**config.mk**
```make
export PLATFORM = ihp-sg13g2
export DESIGN_NAME = sync_fifo_param
export DESIGN_NICKNAME = d
export VERILOG_FILES = /design/src/rtl/sync_fifo_param.sv
export SDC_FILE = /design/constraint.sdc
export NUM_CORES = 1
export LEC_CHECK = 0
export ABC_AREA = 1
export BUFFER_PORTS_ARGS = -buffer_cell sg13g2_buf_2
export CAP_MARGIN = 20
export CORE_MARGIN = 20
export CORE_UTILIZATION = 40
export CTS_BUF_LIST = sg13g2_buf_4 sg13g2_buf_8
export CTS_CLUSTER_SIZE = 6
export DETAILED_ROUTE_END_ITERATION = 12
export GPL_ROUTABILITY_DRIVEN = 0
export GPL_TIMING_DRIVEN = 0
export PLACE_DENSITY = 0.67
export SETUP_SLACK_MARGIN = 0.05
export SLEW_MARGIN = 20
export SYNTH_ARGS = -nofsm -noshare
export SYNTH_HDL_FRONTEND = slang
export SYNTH_SLANG_ARGS = --single-unit
```
**constraint.sdc**
```tcl
create_clock -name clk -period 1.47 [get_ports clk]
set_clock_uncertainty 0.2 [all_clocks]
set_input_delay 0.294 -clock clk [delete_from_list [all_inputs] [get_ports clk]]
set_output_delay 0.294 -clock clk [all_outputs]
set_load 0.01 [all_outputs]
```
**src/rtl/sync_fifo_param.sv**
```systemverilog
// Parametrised single-clock FIFO with programmable thresholds, occupancy,
// overflow/underflow pulses and an optional first-word-fall-through read port.
module sync_fifo_param #(
  parameter int DATA_W    = 32,
  parameter int DEPTH     = 16,
  parameter int AF_THRESH = DEPTH - 2,
  parameter int AE_THRESH = 2,
  parameter int FWFT      = 0
) (
  input  logic                   clk,
  input  logic                   rst,
  input  logic                   wr_en,
  input  logic [DATA_W-1:0]      wr_data,
  input  logic                   rd_en,
  output logic [DATA_W-1:0]      rd_data,
  output logic                   rd_valid,
  output logic                   full,
  output logic                   empty,
  output logic                   almost_full,
  output logic                   almost_empty,
  output logic [$clog2(DEPTH):0] count,
  output logic                   overflow,
  output logic                   underflow
);

  localparam int AW = $clog2(DEPTH);
  localparam int CW = AW + 1;

  generate
    if (DEPTH < 2 || (DEPTH & (DEPTH - 1)) != 0) begin : g_bad_depth
      $error("sync_fifo_param: DEPTH must be a power of 2 and >= 2");
    end
    if (AF_THRESH < 1 || AF_THRESH > DEPTH) begin : g_bad_af
      $error("sync_fifo_param: AF_THRESH out of range 1..DEPTH");
    end
    if (AE_THRESH < 0 || AE_THRESH > DEPTH - 1) begin : g_bad_ae
      $error("sync_fifo_param: AE_THRESH out of range 0..DEPTH-1");
    end
    if (DATA_W < 1) begin : g_bad_w
      $error("sync_fifo_param: DATA_W must be >= 1");
    end
  endgenerate

  logic [DATA_W-1:0] r_mem [DEPTH];
  logic [AW-1:0]     r_wr_ptr;
  logic [AW-1:0]     r_rd_ptr;
  logic [CW-1:0]     r_count;
  logic              r_overflow;
  logic              r_underflow;

  logic w_full;
  logic w_empty;
  logic w_wr_acc;
  logic w_rd_acc;

  // Acceptance is decided from the pre-edge flags only, so a full FIFO
  // never takes a write even when a read frees a slot in the same cycle.
  assign w_full   = (r_count == CW'(DEPTH));
  assign w_empty  = (r_count == '0);
  assign w_wr_acc = wr_en & ~w_full;
  assign w_rd_acc = rd_en & ~w_empty;

  always_ff @(posedge clk) begin
    if (rst) begin
      r_wr_ptr    <= '0;
      r_rd_ptr    <= '0;
      r_count     <= '0;
      r_overflow  <= 1'b0;
      r_underflow <= 1'b0;
    end else begin
      r_overflow  <= wr_en & w_full;
      r_underflow <= rd_en & w_empty;
      if (w_wr_acc) r_wr_ptr <= r_wr_ptr + AW'(1);
      if (w_rd_acc) r_rd_ptr <= r_rd_ptr + AW'(1);
      case ({w_wr_acc, w_rd_acc})
        2'b10:   r_count <= r_count + CW'(1);
        2'b01:   r_count <= r_count - CW'(1);
        default: r_count <= r_count;
      endcase
    end
  end

  // Storage has no reset so it maps onto RAM primitives.
  always_ff @(posedge clk) begin
    if (w_wr_acc) r_mem[r_wr_ptr] <= wr_data;
  end

  generate
    if (FWFT == 0) begin : g_std_read
      logic [DATA_W-1:0] r_rd_data;
      logic              r_rd_valid;

      always_ff @(posedge clk) begin
        if (rst) begin
          r_rd_data  <= '0;
          r_rd_valid <= 1'b0;
        end else begin
          r_rd_valid <= w_rd_acc;
          if (w_rd_acc) r_rd_data <= r_mem[r_rd_ptr];
        end
      end

      assign rd_data  = r_rd_data;
      assign rd_valid = r_rd_valid;
    end else begin : g_fwft_read
      // Head word is presented continuously; rd_en only pops it.
      assign rd_data  = r_mem[r_rd_ptr];
      assign rd_valid = ~w_empty;
    end
  endgenerate

  assign full         = w_full;
  assign empty        = w_empty;
  assign almost_full  = (r_count >= CW'(AF_THRESH));
  assign almost_empty = (r_count <= CW'(AE_THRESH));
  assign count        = r_count;
  assign overflow     = r_overflow;
  assign underflow    = r_underflow;

endmodule

```
==> results.txt, run 1 <==
----------------------------------------------------
[Finish]
  Number of antenna diodes ... 0
  Final design instance area without fill ... 68400 um2
  Number of nets in the layout ... 4114
  Most frequent cells in the layout ... sg13g2_o21ai_1 (562), sg13g2_nand2_1 (561), sg13g2_tiehi (560), sg13g2_dfrbpq_1 (554), sg13g2_nand3_1 (294)
  Synth-to-layout area growth ... 41.5%
  Layout cell share with drive strength beyond 1 ... between 20% and 30%
  Leading cell type in the layout, fill and taps excluded ... sg13g2_o21ai_1

[Yosys]
  Average instance area after synthesis ... 16.6 um2
  Sequential fraction of the synthesis area ... 56.7%
  Area fraction of the dominant cell type after synthesis ... between 50% and 60%
  FF+latch count, synth ... 560
  Number of instances in the synthesized netlist ... 2911
  Cell taking the most area after synthesis ... sg13g2_dfrbpq_1
  Combined area of all synthesized cells ... 48400 um2
  Synth warnings ... 1
  Distinct cell type count after synthesis ... 25
  Leading cell types by total area after synthesis ... sg13g2_dfrbpq_1 (57%), sg13g2_o21ai_1 (11%), sg13g2_nand2_1 (10%)

[STA]
  Fin crit share ... 122%
  Final critical-path required period ... 1.79 ns
  Max Fclk ... roughly 560 MHz
  Final max-slew violation count ... 0
  Minimum setup slack in the final design ... -0.324 ns
  Slew of the pin with the lowest slew margin ... roughly 0.36 ns
  Max-fanout violation count ... 1
  RSZ-0062 raised after global routing ... true
  Endpoints failing setup ... 554
  Slew margin rel. ... 85.6%
  Final Hold Viols ... 0

[Global route]
  First-pass GRT wire length ... 226 mm
  Number of global-route vias before repair ... 24260
  Overall track demand over capacity in global routing ... 14.3%
  Maximum number of pins on one net before global-route repair ... 17
  Antenna violations before repair ... 1
  Total congestion overflow after global routing ... 0

[Drt]
  DRC violations left ... 0
  Routed length per placed instance ... 42.4 um
  DRT antenna net count ... 0
  Vias after detailed routing ... roughly 26000
  Via density per instance ... 6.47
  Total wirelength of the detailed-routed design ... 173 mm
  Uppermost layer routed ... Metal5
  Detailed Route Iter0 Violations ... 2887
  Wl on Metal2 ... ~74 mm
  Detailed-router iteration count before antenna repair ... 5
  Length of routed Metal4 wiring ... around 22 mm
  DR WL Metal3 ... 76.6 mm

[CTS]
  CTS H-tree depth ... 4
  Clock insertion delay at the later pin of the skew report ... 0.39 ns
  Clk buf depth ... 3
  Clock sink count ... 560
  TritonCTS Buffers ... roughly 110
  Clock-pin slew reported for the worst setup and hold paths after clock tree synthesis ... 0.03 ns
  TritonCTS clock tree ... built
  Clock root buffer ... sg13g2_buf_8

[Die]
  Number of standard-cell rows in the floorplan ... 91
  Area inside the core boundary ... ~120000 um2
  Die area ... about 150000 um2
  I/O pin count ... 80
  Tap cell count ... 0
  Die width ... roughly 390 um
  Initial standard-cell utilization of the core ... about two fifths
  Die Height ... around 390 um

[Pwr]
  Cell leakage power ... 3810 nW
  Maximum VDD drop ... 13.3 mV
  Power per standard cell area ... 570 nW/um2

[Critical path]
  Type of the worst setup path ... register to register
  Data arrival time of the critical path ... around 1.9 ns
  Worst Setup End Kind ... register
  Maximum net fanout on the critical path ... 8
  Critical path data required time ... around 1.5 ns
  Worst setup SP type ... register
  Number of cell instances on the worst register-to-register path ... 16

[Placed design]
  Placed wire-length estimate after detailed placement ... 128 mm
  Count of input and output buffers ... 79
  Placement Setup Slack ... -1.63 ns
  Post-DP Area ... 55000 um2

[Hold path]
  Instance count along the most critical hold path ... 3
  Hold crit path type ... input pin to register

[Job]
  Max-cap viol count ... 0

[Run status]
  Outcome ... finished with violations
  Failing checks ... max-fanout violations, negative setup slack

----------------------------------------------------
==> critical path: stages (launching register included) <==
cell and delay, ns:
sg13g2_dfrbpq_2 0.19, sg13g2_buf_8 0.07, sg13g2_nor2_2 0.05, sg13g2_nand3_1 0.06, sg13g2_nand2_2 0.07, sg13g2_buf_8 0.09, sg13g2_nor2_2 0.06, sg13g2_nand2_2 0.08
sg13g2_buf_1 0.09, sg13g2_nor2_2 0.09, sg13g2_buf_1 0.10, sg13g2_nand2_2 0.07, sg13g2_buf_8 0.09, sg13g2_buf_16 0.09, sg13g2_buf_16 0.08, sg13g2_buf_16 0.07
sg13g2_o21ai_1 0.10
==> area by class of cell <==
type	instances	area, um2
fill	6054	51100
sequential	560	27400
multi-input combinational	2032	17900
timing repair buffer	499	10400
buffer	256	5550
tie	560	4060
clock buffer	113	2670
inverter	58	348
clock inverter	5	32.7
==> through the flow <==
stage / cells / total power, mW / utilization (%) / TNS, ns / hold WS [ns]
final: 4083 / 39.0 / 57.2 / -113.73 / 0.0573
after global routing: 4083 / 39.9 / 57.2 / -163.42 / 0.00518
after CTS: 4006 / 38.2 / 53.7 / -81.56 / 0.00518
after detailed placement: 3796 / 27.6 / 46.0 / -378.16 / 0.0789
after global placement: 3549 / 27.2 / 44.5 / -85.90 / 0.0740
after floorplan: 3470 / 25.6 / - / 0 / 0.0641
==> cells by family after synthesis <==
| group | count (synthesis) | synth area share [%] |
|---|---|---|
| XOR/XNOR | 2 | 0.0600 |
| AO/OA/AOI/OAI | 733 | 13.9 |
| AND/OR/NAND/NOR | 1297 | 21.8 |
| buffers and inverters | 318 | 7.53 |
| flip-flops | 560 | 56.7 |
| other | 1 | 0.0150 |
==> state kept, by name, indices dropped and copies added (netlist names) <==
signal / flops
underflow: 1
count: 5
rd_data: 32
r_mem: 512
overflow: 1
rd_valid: 1
r_rd_ptr: 4
r_wr_ptr: 4
==> path summary, 6_finish.rpt <==
kind	from	end	slack (ns)
setup / recovery	count[2]	r_mem[7][16]	-0.32
hold / removal	wr_data[24]	r_mem[12][24]	0.06
setup reg to reg	count[2]	r_mem[7][16]	-0.32
hold reg to reg	r_mem[12][2]	r_mem[12][2]	0.09
==> cell usage after synthesis (all sizes together) <==
| master | count |
|---|---|
| dfrbpq | 560 |
| a21oi | 143 |
| and2 | 21 |
| nand2 | 676 |
| tiehi | 1 |
| a22oi | 25 |
| inv | 58 |
| nor2 | 33 |
| nand2b | 240 |
| and3 | 4 |
| nor3 | 14 |
| nand3 | 294 |
| o21ai | 562 |
| xnor2 | 2 |
| nor2b | 13 |
| nor4 | 2 |
| a221oi | 3 |
| buf | 260 |
==> layer usage <==
| metal | global-route usage (%) | vias up |
|---|---|---|
| Metal5 | 0.143 | - |
| Metal4 | 2.42 | 101 |
| Metal3 | 23.5 | 1869 |
| Metal2 | 32.0 | 12441 |
| Metal1 | - | 12017 |
==> power breakdown <==
part	total (mW)	switching, mW	internal, mW
Sequential	23.0	0.538	22.5
Combinational	5.96	3.40	2.56
Clock	10.0	4.36	5.65
Total	39.0	8.30	30.7
==> timing repair <==
| item | 4_1_cts | 5_1_grt |
|---|---|---|
| setup buffers | 71 | 88 |
| hold buffers | 22 | 3 |
| cloned | 0 | 0 |
| resized for setup | 823 | 372 |
| pin swaps | 61 | 73 |
| hold endpoints to repair | 92 | 8 |
| endpoints found under the setup margin | 557 | 558 |
(Power assumes the default switching activity.)
==> inputs of run 2 (changes only) <==
ABC_AREA = not set   (was 1)
==> results.txt, run 2 <==
----------------------------------------------------
[Yosys]
  Sequential fraction of the synthesis area ... 56.7% (about the same)
  Average instance area after synthesis ... 28.4 um2 (+71%)
  Most frequently used flop master after synthesis ... sg13g2_dfrbpq_1
  Post-synth top cells ... sg13g2_mux2_1 (586), sg13g2_dfrbpq_1 (560), sg13g2_nand3_1 (142), sg13g2_mux4_1 (128), sg13g2_buf_1 (94)
  Cell taking the most area after synthesis ... sg13g2_dfrbpq_1
  Synth warnings ... 1 (unchanged)
  Leading cell types by total area after synthesis ... sg13g2_dfrbpq_1 (57%), sg13g2_mux2_1 (22%), sg13g2_mux4_1 (10%)
  FF+latch count, synth ... 560 (unchanged)
  Area fraction of the dominant cell type after synthesis ... 56.7% (about the same)
  Cell with the most instances after synthesis ... sg13g2_mux2_1
  Combined area of all synthesized cells ... 48400 um2 (about the same)
  Number of instances in the synthesized netlist ... 1703 (-41%)
  Distinct cell type count after synthesis ... 31 (+24%)

[STA]
  RSZ-0062 raised after global routing ... true
  Worst hold slack ... 0.0781 ns (+0.0208 ns)
  Final Hold Viols ... 0 (unchanged)
  Fin crit share ... 119% (-3.0 points)
  Max-fanout violation count ... 1 (unchanged)
  Final critical-path required period ... 1.75 ns (-0.0444 ns)
  Endpoints failing setup ... 557 (+0.54%)
  Max Fclk ... 572 MHz (+2.5%)
  Slew margin rel. ... 86.3% (+0.71 points)
  Sum of negative setup slack ... -106.38 ns (+7.35 ns)
  Slew of the pin with the lowest slew margin ... 0.343 ns (-0.0179 ns)
  Final max-slew violation count ... 0 (unchanged)
  Minimum setup slack in the final design ... -0.280 ns (+0.0444 ns)

[CTS]
  Clock sink count ... 560 (unchanged)
  Clk buf depth ... 3 (unchanged)
  CTS H-tree depth ... 4 (unchanged)
  TritonCTS Buffers ... 111 (unchanged)
  TritonCTS clock tree ... built
  Clock-pin slew reported for the worst setup and hold paths after clock tree synthesis ... 0.03 ns (about the same)
  Clock root buffer ... sg13g2_buf_8
  Clock insertion delay at the later pin of the skew report ... 0.40 ns (about the same)

[Drt]
  Total wirelength of the detailed-routed design ... 109 mm (-37%)
  DRC violations left ... 0 (unchanged)
  DR WL Metal3 ... 47.3 mm (-38%)
  Wl on Metal2 ... 59.9 mm (-18%)
  Detailed-router iteration count before antenna repair ... 5 (unchanged)
  Routed length per placed instance ... 40.6 um (-4.4%)
  Length of routed Metal4 wiring ... 2.01 mm (-91%)
  Detailed Route Iter0 Violations ... 909 (-69%)
  Vias after detailed routing ... 16372 (-38%)
  DRT antenna net count ... 0 (unchanged)
  Via density per instance ... 6.07 (-6.1%)
  Uppermost layer routed ... Metal5

[Die]
  Die Height ... 388 um (about the same)
  I/O pin count ... 80 (unchanged)
  Initial standard-cell utilization of the core ... 40.5% (+0.041 points)
  Die width ... 388 um (about the same)
  Number of standard-cell rows in the floorplan ... 91 (unchanged)
  Tap cell count ... 0 (unchanged)
  Die area ... 150000 um2 (about the same)
  Area inside the core boundary ... 119000 um2 (-0.14%)

[Critical path]
  Bufs and invs on worst path ... 9 (+1)
  Launching instance or port of the critical path ... count[1]
  Reg-to-reg critical path endpoint ... r_mem[12][6]
  Worst path max stage delay ... 0.19 ns (about the same)
  RR Startpoint ... count[1]
  Chain of cells forming the critical path ... buf_8 -> buf_16 -> nor4_2 -> a21oi_2 -> buf_8 -> buf_16 -> buf_16 -> buf_16 -> nand3_1 -> buf_8 -> buf_16 -> buf_16 -> mux2_1
  Data arrival time of the critical path ... 1.82 ns (-0.03 ns)
  Worst path slowest cell ... sg13g2_dfrbpq_2
  Crit path depth ... 13 (-3)
  Slack of the worst reg-to-reg path ... -0.28 ns (+0.04 ns)
  Worst setup SP type ... register
  Maximum net fanout on the critical path ... 8 (unchanged)
  Worst path top cell family by delay ... buffers and inverters
  Worst Setup End Kind ... register
  Critical Path Most Common Cell ... sg13g2_buf_16
  Critical path data required time ... 1.54 ns (about the same)
  Type of the worst setup path ... register to register
  Number of cell instances on the worst register-to-register path ... 13 (-3)
  Worst setup path endpoint ... r_mem[12][6]

[Finish]
  Final Core Density ... 52.3% (-5.0 points)
  Multi-input logic area ... 17500 um2 (-2.1%)
  Leading cell type in the layout, fill and taps excluded ... sg13g2_mux2_1
  Number of nets in the layout ... 2725 (-34%)
  Most frequent cells in the layout ... sg13g2_mux2_1 (586), sg13g2_tiehi (560), sg13g2_dfrbpq_1 (555), sg13g2_buf_8 (194), sg13g2_buf_1 (169)
  Layout cell share with drive strength beyond 1 ... 16.6% (-4.7 points)
  Register containing the most flip-flops in the final layout ... r_mem
  Sequential Area ... 27400 um2 (about the same)
  Flip-flop count of the largest register, all copies and words added ... 512 (unchanged)
  Filler Cells Inserted ... 5961 (-1.5%)
  Number of antenna diodes ... 0 (unchanged)
  Synth-to-layout area growth ... 29.1%

[Placed design]
  Placement Setup Slack ... -1.02 ns (+0.610 ns)
  Placed wire-length estimate after detailed placement ... 80.7 mm (-37%)
  Count of input and output buffers ... 44 (-44%)

[Pwr]
  Part of the power in registers ... 61.8% (+2.7 points)
  Power per standard cell area ... 595 nW/um2 (+4.3%)
  Net load switching power ... 6.33 mW (-24%)
  Maximum VDD drop ... 7.94 mV (-40%)
  Design internal power ... 30.8 mW (+0.27%)
  Portion of total power attributed to combinational logic ... 11.5% (-3.8 points)
  Cell leakage power ... 4130 nW (+8.4%)
  Power share of the clock group ... 26.6% (+0.9 points)
  Switching Share ... 17.0% (-4.2 points)

[Global route]
  Antenna violations before repair ... 0 (-1)
  Number of global-route vias before repair ... 17299 (-29%)
  Total congestion overflow after global routing ... 0 (unchanged)
  Overall track demand over capacity in global routing ... 9.29% (-5.0 points)
  First-pass GRT wire length ... 152 mm (-33%)
  Maximum number of pins on one net before global-route repair ... 17 (unchanged)

[Hold path]
  Hold crit path type ... input pin to register

[Run status]
  Failing checks ... max-fanout violations, negative setup slack
  Outcome ... finished with violations

[Job]
  Max-cap viol count ... 0 (unchanged)

----------------------------------------------------
[run 2: cell count changes in the layout (fill, tap and decap cells not counted), sizes merged, moves of 9 or more]
cell and change:
a21oi -136, nor3 -9, inv -50, mux4 +128
buf -243, nor2 -15, nand3 -152, dlygate4sd3 +10
and2 -21, nand2b -240, a22oi -25, o21ai -557
nand2 -672, mux2 +586
[run 2: per-stage QoR]
stage                     instance area, um2  instances  power [mW]
after global routing                   62400       2695        38.0
final                                  62400       2695        37.1
after global placement                 52800       2306        26.5
after floorplan                        52400       2262        25.8
after CTS                              60400       2638        36.9
after detailed placement               53900       2450        26.8
[run 2: metal layers]
layer / vias up / GRT usage (%)
Metal1: 8295 / -
Metal2: 7787 / 23.0
Metal3: 288 / 14.7
Metal4: 2 / 0.190
Metal5: - / 0
[run 2: layout make-up]
cell class,count,area share [%]
multi-input combinational,927,28.1
inverter,7,0.0669
clock buffer,113,4.27
clock inverter,6,0.0611
timing repair buffer,317,10.5
buffer,205,6.54
sequential,560,44.0
tie,560,6.51
[run 2: worst min path at each step]
| stage | from | to | slack (ns) | cells past startpoint |
|---|---|---|---|---|
| floorplan | r_mem[11][10] | r_mem[11][10] | 0.1 | 1 |
| global placement | r_mem[13][12] | r_mem[13][12] | 0.11 | 1 |
| detailed placement | r_mem[11][23] | r_mem[11][23] | 0.11 | 1 |
| CTS | wr_en | count[1] | 0.003 | 4 |
| global route | wr_en | count[1] | 0.03 | 4 |
| finish | wr_en | count[1] | 0.08 | 4 |
[run 2: power by group through the flow]
stage	Sequential (mW)	Combinational, mW	Clock (mW)
finish	23.0	4.28	9.88
global route	23.0	4.53	10.5
CTS	22.9	4.10	9.89
detailed placement	23.1	3.67	0
global placement	23.1	3.47	0
floorplan	22.9	2.82	0
[run 2: repair_timing]
item	4_1_cts	5_1_grt
hold endpoints to repair	197	0
setup buffers	42	59
endpoints found under the setup margin	560	562
pin swaps	17	42
gates resized for setup	368	106
hold buffers	35	0
[run 2: tightest hold or removal path, stage by stage]
cell             delay, ns
sg13g2_buf_4          0.06
sg13g2_nor2b_1        0.10
sg13g2_nor2_1         0.09
sg13g2_a221oi_1       0.09
[run 2: cell families after synthesis]
logic type	Yosys count	share of synthesized area, %
AO/OA/AOI/OAI	14	0.293
XOR/XNOR	2	0.0600
buffers and inverters	215	7.02
flip-flops	560	56.7
multiplexers	714	32.1
other	1	0.0150
AND/OR/NAND/NOR	197	3.79
